[src/rtl/xform_arb.sv]
// xform_arb: lets two clients (A, B) share one transform device.
// One transaction is in flight at a time. The result is routed back to the
// client that issued it. Ties go to the client that was not served last.
module xform_arb #(
  parameter int N = 8
) (
  input  logic         i_clk,
  input  logic         i_rst_n,
  input  logic         i_wr_a,
  input  logic         i_wr_b,
  input  logic [N-1:0] i_data_a,
  input  logic [N-1:0] i_data_b,
  output logic         o_bsy_a,
  output logic         o_bsy_b,
  input  logic         i_rd_a,
  input  logic         i_rd_b,
  output logic [N-1:0] o_data_a,
  output logic [N-1:0] o_data_b,
  output logic         o_rdy_a,
  output logic         o_rdy_b,
  output logic         o_dev_wr,
  output logic [N-1:0] o_dev_data,
  input  logic         i_dev_bsy,
  output logic         o_dev_rd,
  input  logic [N-1:0] i_dev_data,
  input  logic         i_dev_rdy
);

  typedef enum logic [1:0] {IDLE, SEND, WAIT, HOLD} state_t;

  state_t       state;
  logic [N-1:0] req_buf;
  logic [N-1:0] result;
  logic         owner;        // 0 = A, 1 = B
  logic         last_served;  // 0 = A, 1 = B
  logic         gnt_a;
  logic         gnt_b;
  logic         rd_owner;

  // Combinational grant in IDLE: sole requester wins; on a tie the client not served last wins
  always_comb begin
    gnt_a = '0;
    gnt_b = '0;
    if (state == IDLE) begin
      if (i_wr_a && i_wr_b) begin
        gnt_a = last_served;
        gnt_b = ~last_served;
      end else begin
        gnt_a = i_wr_a;
        gnt_b = i_wr_b;
      end
    end
  end

  assign o_bsy_a    = ~gnt_a;
  assign o_bsy_b    = ~gnt_b;
  assign rd_owner   = (i_rd_a && o_rdy_a) || (i_rd_b && o_rdy_b);
  assign o_dev_rd   = (state == WAIT) && i_dev_rdy;
  assign o_dev_data = req_buf;
  assign o_data_a   = result;
  assign o_data_b   = result;

  // Transaction FSM. o_dev_wr and o_rdy_x are registered alongside the state:
  // each one is set on entry to the state that needs it and cleared on exit.
  always_ff @(posedge i_clk or negedge i_rst_n) begin
    if (!i_rst_n) begin
      state       <= IDLE;
      req_buf     <= '0;
      result      <= '0;
      owner       <= '0;
      last_served <= '1;
      o_dev_wr    <= '0;
      o_rdy_a     <= '0;
      o_rdy_b     <= '0;
    end else begin
      case (state)
        IDLE: begin
          if (gnt_a || gnt_b) begin
            req_buf     <= gnt_b ? i_data_b : i_data_a;
            owner       <= gnt_b;
            last_served <= gnt_b;
            o_dev_wr    <= '1;
            state       <= SEND;
          end
        end
        SEND: begin
          if (!i_dev_bsy) begin
            o_dev_wr <= '0;
            state    <= WAIT;
          end
        end
        WAIT: begin
          if (i_dev_rdy) begin
            result  <= i_dev_data;
            o_rdy_a <= ~owner;
            o_rdy_b <= owner;
            state   <= HOLD;
          end
        end
        HOLD: begin
          if (rd_owner) begin
            o_rdy_a <= '0;
            o_rdy_b <= '0;
            state   <= IDLE;
          end
        end
        default: state <= IDLE;
      endcase
    end
  end

endmodule

[config.mk]
export PLATFORM = asap7
export DESIGN_NAME = xform_arb
export DESIGN_NICKNAME = d
export VERILOG_FILES = /design/src/rtl/xform_arb.sv
export SDC_FILE = /design/constraint.sdc
export NUM_CORES = 1
export LEC_CHECK = 0
export ABC_AREA = 0
export BUFFER_PORTS_ARGS = -buffer_cell BUFx4_ASAP7_75t_R
export CAP_MARGIN = 0
export CORE_UTILIZATION = 46
export CORNER = BC
export DETAILED_ROUTE_END_ITERATION = 10
export PLACE_DENSITY = 0.77
export SYNTH_ARGS = -nofsm -noshare
export SYNTH_HDL_FRONTEND = slang
export SYNTH_SLANG_ARGS = --single-unit
[constraint.sdc]
# times in ps, capacitances in fF
create_clock -name i_clk -period 250 [get_ports i_clk]
set_input_delay 50 -clock i_clk [delete_from_list [all_inputs] [get_ports i_clk]]
set_output_delay 50 -clock i_clk [all_outputs]
set_load 2 [all_outputs]
* Word-level counts from Yosys, hierarchy flattened *
Index checks and enable logic that the tools add are counted.

storage, ports and cells
  register bits after elaboration = 23
  input bits = 32
  output and inout port bits = 30
  logic and storage cells = 51

cells by class
  equality and inequality tests = 7
  muxes and demuxes = 18
  bitwise operators = 4
  reduce and logical (&&, ||, !) cells = 14

operators by type and width
  operator                                                                  count
  1-bit two-way mux                                                         9
  2-bit two-way mux                                                         4
  8-bit two-way mux                                                         1
  2-bit one-hot mux with 4 select lines                                     1
  2-bit inequality test (second input constant)                             3
  1-bit one-hot mux with 2 select lines                                     3
  3-bit AND reduction                                                       2
  2-bit == test (second input constant)                                     2
  1-bit logical AND                                                         4
  1-bit NOT                                                                 4
  2-bit AND reduction                                                       2
  4-bit AND reduction                                                       1
  2-bit nonzero test                                                        2
  2-bit by 1-bit == test with 1-bit output (second input constant)          1
  2-bit logical NOT                                                         1
  1-bit logical OR                                                          2
  2-bit by 1-bit inequality test with 1-bit output (second input constant)  1

* Logic depth before layout (Yosys ltp) *
Gate-level depths: netlist (run 1).

  depth in word-level cells = 6
  mapped depth = 7
  gate-level depth less buffers = 4

* Worst setup path before layout (run 1) *
Ideal clock, no wire load.

  kind = reg2out
  start point = reg state[1]
  end point = out o_bsy_b
  arrival = 136.5 ps
  data required time = 200.0 ps
  path slack = 63.5 ps
  cell stages (with the launch flop) = 6
  buffers on the path = 2
  path through = DFFASRHQNx1 AND2x4 OA211x2 BUFx6f INVx2 BUFx6f

on the way
  word-level cells in the longest chain between the ends = 3

RTL lines
  what                    line  text
  from (decl)             31    state_t state;
  from (signal assigned)  67    state <= IDLE;
  from (signal assigned)  83    state <= SEND;
  from (signal assigned)  89    state <= WAIT;
  2-bit logical NOT       44    if (state == IDLE) begin
  1-bit two-way mux       44
  1-bit NOT               56    assign o_bsy_b = ~gnt_b;
  to (decl)               14    output logic o_bsy_b,

Every way passes these cells.

* Worst setup path in the final report (run 1) *
Same ends and word-level chain as after synthesis.

==> results of run 1 <==
==> registers in the layout (all words and copies together), names as in the netlist <==
name,cells
last_served,1
o_data_a,8
o_dev_data,8
o_dev_wr,1
o_rdy_a,1
o_rdy_b,1
owner,1
state,2
==> per-stage QoR <==
step | cell area, sq um | hold slack [ps] | worst slack [ps]
6_report | 26.1 | 17.7 | 10.9
5_1_grt | 26.1 | 15.9 | 4.15
4_1_cts | 26.1 | 17.2 | 10.9
3_5_place_dp | 25.7 | 40.1 | 41.3
3_3_place_gp | 25.7 | 39.1 | 42.9
2_1_floorplan | 19.3 | 24.2 | 63.5
==> cell families after synthesis <==
logic type | synth area share (%)
simple gates | 21.3
buf+inv | 13.8
compound gates | 17.2
flops | 47.5
other cells | 0.238
==> power by group through the flow <==
stage / registers [uW] / clock network (uW) / logic, uW
floorplan: 118 / 0 / 5.21
global placement: 118 / 0 / 25.5
detailed placement: 118 / 0 / 25.7
CTS: 114 / 63.8 / 25.7
global route: 114 / 67.3 / 26.9
finish: 114 / 62.9 / 25.8
==> Yosys cell counts <==
cell	count	area, sq um
AND2x2	1	0.0875
AND2x4	1	0.146
AND3x1	4	0.350
AO21x1	9	0.787
AO221x1	1	0.146
AO22x1	1	0.131
AOI221x1	1	0.204
BUFx2	10	0.729
BUFx3	3	0.262
BUFx6f	3	0.437
DFFASRHQNx1	23	8.72
INVx1	24	1.05
INVx2	1	0.0583
NAND2x1	10	0.875
NOR2x1	9	0.787
OA211x2	9	1.05
OA21x2	1	0.102
OAI21x1	5	0.583
OAI22x1	1	0.146
OR2x2	10	0.875
OR3x1	9	0.787
TIEHIx1	1	0.0437
==> area by class of cell <==
type                    instances  share of cell area (%)
clock buffers                   4                    1.12
inverters                      25                    4.25
multi-input cells              72                    27.0
flip-flops and latches         23                    33.4
well taps                      46                    5.14
tie cells                      23                    3.85
repair buffers                 65                    25.2
==> routing by layer <==
metal,up-vias,routed length [microns],track usage [%]
M5,0,18,2.82
M4,24,55,4.45
M2,732,135,14.1
M7,-,0,0
M6,0,0,0
M3,91,171,14.1
M1,551,-,-
==> critical path: cells and delay by family (launching register included) <==
family	cells	cell delay [ps]
AO/OA/AOI/OAI	1	36
buffers and inverters	2	46
flip-flops	1	50
AND/OR/NAND/NOR	1	20
==> timing repair <==
| action | in CTS | in global routing |
|---|---|---|
| setup buffers | 1 | 0 |
| endpoints found under the setup margin | 1 | 0 |
| endpoints found under the hold margin | 0 | 0 |
==> worst paths after layout <==
kind	cells past startpoint	slack, ps	end	startpoint
min in group i_clk	2	30	o_data_a[0]	i_dev_data[0]
worst max-delay path	4	11	o_bsy_b	state[1]
max in group asynchronous	1	209	last_served	i_rst_n
worst min-delay path	1	18	state[0]	i_rst_n
worst min register to register	1	39	o_dev_wr	o_dev_wr
worst max register to register	5	61	o_dev_data[1]	state[1]
==> flow_summary.toml, run 1 <==
[layout]
final_cells = 258
area_delta_synth_final_pct = 42.2
antenna_cells = 0
drive_gt1_share_pct = 43.4
n_fill_cell = 223
layout_commonest_cell = "BUFx4"
final_cell_mix = "BUFx4 (61), INVx1 (24), DFFASRHQNx1 (23), TIEHIx1 (23)"
finalNetCount = 245
fin_util_pct = 67.1
regArea_sq_um = 8.72
multi_input_area_sq_um = 7.06

[floorplan]
ios = 62
dieWidth_microns = 8.32
core-area_sq_um = 38.9
initial_utilization_pct = 47.2
die_h_microns = 8.32
dieArea_sq_um = 69.2
row_count = 23

[timing]
fin_worst_skew_ps = 3.30
rsz0062_at_grt = "no"
relSlewSlack_pct = 61.0
max_freq_ghz = 4.18
hold_violations = 0
min_period_over_period_pct = 95.7
slew_violations = 0
setup_violations = 0
max_slew.worst_pin.slew_ps = 125
fin_crit_ps = 239
setup-tns-final_ps = 0

[clock_tree]
ctsResizeCount = 0
cts_root_buf = "BUFx2"
cts_buffer_depth = 2
cts_tree = "built"
clock_latency_ps = 35
clkTransAtPathRegs_ps = 29
clkSinkCount = 23
hold_buffers = 0
cts_htree_levels = 1
cts_made_buffers = 3

[global_route]
first_global_vias = 1415
grt_overflow = 0
grt_max_degree = 24
grt_pass1_wl_microns = 629
grt.total_usage_pct = 7.20

[power_and_ir_drop]
p_comb_share_pct = 12.7
internal_power_uw = 151
switching_power_uw = 51.6
p_per_area_nw_per_um2 = 7760
clockPowerShare_pct = 31.0
ir_worst_vdd_mv = 2.46
sequentialPowerShare_pct = 56.2
switching_share_pct = 25.5
cellLeakagePower_uw = 0.0191
p_total_uw = 202

[route]
wl_per_cell_microns = 1.48
drcViolationCount = 0
detail_route.first_pass.iterations = 3
routed-via-count = 1398
drt_iter0_markers = 25
ant_nets = 0
vias_per_cell = 5.42
drt_wl_total_microns = 381

[worst_setup_path]
critical_path_class = "flop to output pin"
critPathSlowestCell = "DFFASRHQNx1"
worstPathArrival_ps = 189
crit_chain = "AND2x4, OA211x2, INVx2, BUFx4"
path_max_fanout = 11
cp.required_ps = 200
start_kind = "flop"
end_kind = "output pin"
slowest_delay_ps = 50

[yosys]
syn_inst = 137
synth_cell_type_count = 22
ys_ff_latch = 23
yosysSeqAreaShare_pct = 47.5
ys.warnings.count = 1
avgSynthCellArea_sq_um = 0.134
netlist_area_sq_um = 18.4

[outcome]
outcome = "finished clean"

[job]
drv_cap = 0

[hold_path]
hold_class = "input port to async pin"

[placement]
dp.cells = 253
portBuffers = 61
place_congestion = 0.502
hpwlAfterDp_microns = 312
(Power assumes the default switching activity.)
==> inputs of run 2 (changes only) <==
--- a/constraint.sdc
+++ b/constraint.sdc
@@ -4,2 +4,2 @@
 set_output_delay 50 -clock i_clk [all_outputs]
-set_load 2 [all_outputs]
+set_load 10 [all_outputs]
==> run 2 against run 1 <==
Cell area hardly changed; clock-buffer cell count stayed put; critical path depth stayed put; clock skew is 0.60 ps lower; non-clock buffer count stayed put; worst setup slack worse by 1.2 ps; clock power is 0.8% lower; via count is 4.1% lower; maximum frequency is 0.51% lower; cell count stayed put; global-route usage is 0.16 points lower; flip-flop and latch count stayed put.
==> flow_summary.toml, run 2 (synthesized netlist as in run 1, its figures left out) <==
[clock_tree]
cts_buffer_depth = 2
cts_tree = "built"
clkSinkCount = 23
cts_made_buffers = 3
cts_htree_levels = 1
clock_latency_ps = 35
cts_root_buf = "BUFx2"
clkTransAtPathRegs_ps = 27

[route]
detail_route.first_pass.iterations = 3
drt_iter0_markers = 12
wl_per_cell_microns = 1.42
drt_wl_total_microns = 366
routed-via-count = 1341
vias_per_cell = 5.20
drcViolationCount = 0
ant_nets = 0

[worst_setup_path]
path_max_fanout = 11
r2r_cells = 5
critical_path_class = "flop to output pin"
end_kind = "output pin"
start_kind = "flop"
worstPathArrival_ps = 190
cp.required_ps = 200

[timing]
rsz0062_at_grt = "no"
setup_violations = 0
max_slew.worst_pin.slew_ps = 49.2
hold_violations = 0
slew_violations = 0
fin_crit_ps = 240
fin_worst_skew_ps = 2.70
min_period_over_period_pct = 96.1
max_freq_ghz = 4.16
setup-tns-final_ps = 0
relSlewSlack_pct = 84.6
holdWs_ps = 17.4

[global_route]
first_global_vias = 1341
grt.total_usage_pct = 7.04
grt_max_degree = 25
grt_overflow = 0
grt_pass1_wl_microns = 620

[power_and_ir_drop]
p_total_uw = 202
p_per_area_nw_per_um2 = 7740
cellLeakagePower_uw = 0.0191
ir_worst_vdd_mv = 3.05

[floorplan]
initial_utilization_pct = 47.2
dieArea_sq_um = 69.2
dieWidth_microns = 8.32
core-area_sq_um = 38.9
ios = 62
row_count = 23
die_h_microns = 8.32

[outcome]
outcome = "finished clean"

[hold_path]
hold_class = "input port to async pin"

[layout]
multi_input_area_sq_um = 7.06
area_delta_synth_final_pct = 42.3
drive_gt1_share_pct = 43.4
layout_commonest_cell = "BUFx4"
regArea_sq_um = 8.72
antenna_cells = 0
n_fill_cell = 234
final_cell_mix = "BUFx4 (61), INVx1 (24), DFFASRHQNx1 (23), TIEHIx1 (23)"
finalNetCount = 245

[job]
drv_cap = 0

[placement]
portBuffers = 61
place_congestion = 0.497
hpwlAfterDp_microns = 305
run 2: cell types whose count changed in the layout (fill, tap and decap cells not counted):
cell | before | now
INVx3 | 0 | 1
INVx2 | 1 | 0
run 2: repair_timing:
item / in CTS / in global routing
setup endpoints to repair: 1 / 1
resized for setup: 0 / 1
setup buffers: 1 / 0
hold buffers: 0 / 0
run 2: path summary, 6_finish.rpt:
check                              start       endpoint  slack, ps
hold reg to reg                 o_dev_wr       o_dev_wr         40
hold / removal                   i_rst_n          owner         17
min in group i_clk         i_dev_data[5]    o_data_a[5]         30
max in group asynchronous        i_rst_n    last_served        209
setup / recovery                state[1]        o_bsy_b         10
setup reg to reg                state[0]  o_dev_data[0]         81
run 2: where the power goes:
group	internal [uW]	leakage, uW	switching [uW]
clock	21.5	0.000174	40.9
combinational	15.5	0.0160	10.3
sequential	114	0.00294	0
total	151	0.0191	51.3
run 2: layout make-up:
class | count | share of cell area (%)
Timing Repair Buffer | 65 | 25.2
Sequential cell | 23 | 33.4
Inverter | 25 | 4.30
Multi-Input combinational cell | 72 | 27.0
Tap cell | 46 | 5.14
Clock buffer | 4 | 1.12
Tie cell | 23 | 3.85
run 2: per-stage QoR:
step / worst slack (ps) / area, sq um / std cells / util, %
2_1_floorplan: 59.7 / 19.3 / 159 / -
3_3_place_gp: 36.2 / 25.7 / 253 / 66.1
3_5_place_dp: 33.5 / 25.7 / 253 / 66.1
4_1_cts: 4.23 / 26.1 / 258 / 67.1
5_1_grt: 3.20 / 26.1 / 258 / 67.1
6_report: 9.64 / 26.1 / 258 / 67.1
run 2: layer usage:
| layer | track usage, % | routed length [microns] | vias up |
|---|---|---|---|
| M1 | - | - | 551 |
| M2 | 16.0 | 143 | 677 |
| M3 | 11.9 | 156 | 89 |
| M4 | 3.96 | 45 | 24 |
| M5 | 3.07 | 20 | 0 |
| M6 | 0 | 0 | 0 |
| M7 | 0 | 0 | - |
run 2: worst max-delay path, cell delays in order (launching register included):
cell,delay [ps]
DFFASRHQNx1,49
AND2x4,20
OA211x2,38
INVx3,17
BUFx4,29
==> inputs of run 3 (changes only) <==
Settings changed: CORE_ASPECT_RATIO set to 1.5, CTS_CLUSTER_DIAMETER set to 30.
Clock period 250 ps to 290 ps, I/O delays scaled along.
==> run 3 against run 2 <==
Wire length increased by 1.6%; flip-flop and latch count unchanged; die area increased by 0.73%; cell area increased by 0.67%; cell count increased by 2.7%; critical endpoint unchanged.
==> flow_summary.toml, run 3 (synthesized netlist as in run 1, its figures left out) <==
[timing]
max_freq_ghz = 3.63
fin_worst_skew_ps = 3.87
setup-tns-final_ps = 0
max_slew.worst_pin.slew_ps = 147
fin_crit_ps = 275
rsz0062_at_grt = "no"
hold_violations = 0
min_period_over_period_pct = 95.0
relSlewSlack_pct = 54.1
slew_violations = 0
setup_violations = 0

[worst_setup_path]
cp.required_ps = 232
end_kind = "output pin"
worstPathArrival_ps = 217
start_kind = "flop"
path_max_fanout = 11
critical_path_class = "flop to output pin"

[route]
wl_per_cell_microns = 1.40
vias_per_cell = 5.19
drt_iter0_markers = 13
detail_route.first_pass.iterations = 2
drcViolationCount = 0
drt_wl_total_microns = 372
ant_nets = 0
routed-via-count = 1375

[clock_tree]
hold_buffers = 0
cts_htree_levels = 1
cts_made_buffers = 3
clkSinkCount = 23
cts_setup_buffers = 0
clock_latency_ps = 36
cts_tree = "built"
cts_root_buf = "BUFx2"
ctsResizeCount = 0
clkTransAtPathRegs_ps = 30
cts_buffer_depth = 2

[floorplan]
initial_utilization_pct = 47.3
dieArea_sq_um = 69.7
die_h_microns = 9.74
row_count = 28
ios = 62
dieWidth_microns = 7.16
core-area_sq_um = 38.8

[placement]
portBuffers = 61
place_congestion = 0.519
hpwlAfterDp_microns = 317

[layout]
finalNetCount = 242
area_delta_synth_final_pct = 43.2
antenna_cells = 0
layout_commonest_cell = "BUFx4"
drive_gt1_share_pct = 42.6
final_cell_mix = "BUFx4 (61), INVx1 (24), DFFASRHQNx1 (23), TIEHIx1 (23)"

[global_route]
grt_overflow = 0
grt_pass1_wl_microns = 601
grt.total_usage_pct = 6.56
grt_max_degree = 27
first_global_vias = 1386

[power_and_ir_drop]
p_per_area_nw_per_um2 = 7400
p_total_uw = 194
cellLeakagePower_uw = 0.0189
ir_worst_vdd_mv = 3.74

[hold_path]
hold_class = "input port to async pin"

[outcome]
outcome = "finished clean"

[job]
drv_cap = 0
-- run 3: cell count changes in the layout (fill, tap and decap cells not counted), sizes merged --
cell and change:
BUF -3
-- run 3: cell type report --
class | instances | area [sq um]
inverters | 25 | 1.11
tie cells | 23 | 1.01
well taps | 56 | 1.63
fillers | 223 | 12.5
flip-flops and latches | 23 | 8.72
multi-input cells | 72 | 7.06
repair buffers | 62 | 6.31
clock buffers | 4 | 0.452
-- run 3: final timing paths --
| path | from | endpoint | slack (ps) | cells past startpoint |
|---|---|---|---|---|
| min | i_rst_n | o_data_a[0] | 25 | 1 |
| max | state[0] | o_bsy_b | 15 | 4 |
| min reg2reg | o_dev_wr | o_dev_wr | 39 | 1 |
| max in group asynchronous | i_rst_n | last_served | 237 | 1 |
| max reg2reg | state[0] | o_dev_data[3] | 85 | 4 |
| min in group i_clk | i_dev_data[1] | o_data_a[1] | 38 | 2 |
-- run 3: metrics by stage --
step	hold WS [ps]	util, %	cell area (sq um)	worst slack [ps]	cells
after CTS	25.5	67.8	26.3	14.8	265
after floorplan	32.2	-	19.3	88.5	159
after detailed placement	39.7	66.6	25.8	57.9	261
after global placement	38.6	66.6	25.8	61.4	261
final	25.4	67.8	26.3	14.6	265
after global routing	24.5	67.8	26.3	8.83	265
-- run 3: worst max-delay path: stages, from the launching register on --
cell,delay [ps]
DFFASRHQNx1,65
AND2x4,24
OA211x2,37
INVx2,21
BUFx4,32
-- run 3: metal layers --
layer	GRT usage, %	vias to the layer above	wire length [microns]
M4	3.35	24	43
M5	2.74	0	19
M1	-	545	-
M3	13.4	85	182
M6	0	0	0
M7	0	-	0
M2	12.6	721	127
-- run 3: report_power, final --
group          internal, uW  switching, uW
Sequential             98.1              0
Clock                  37.5           36.6
Combinational          13.3           8.89
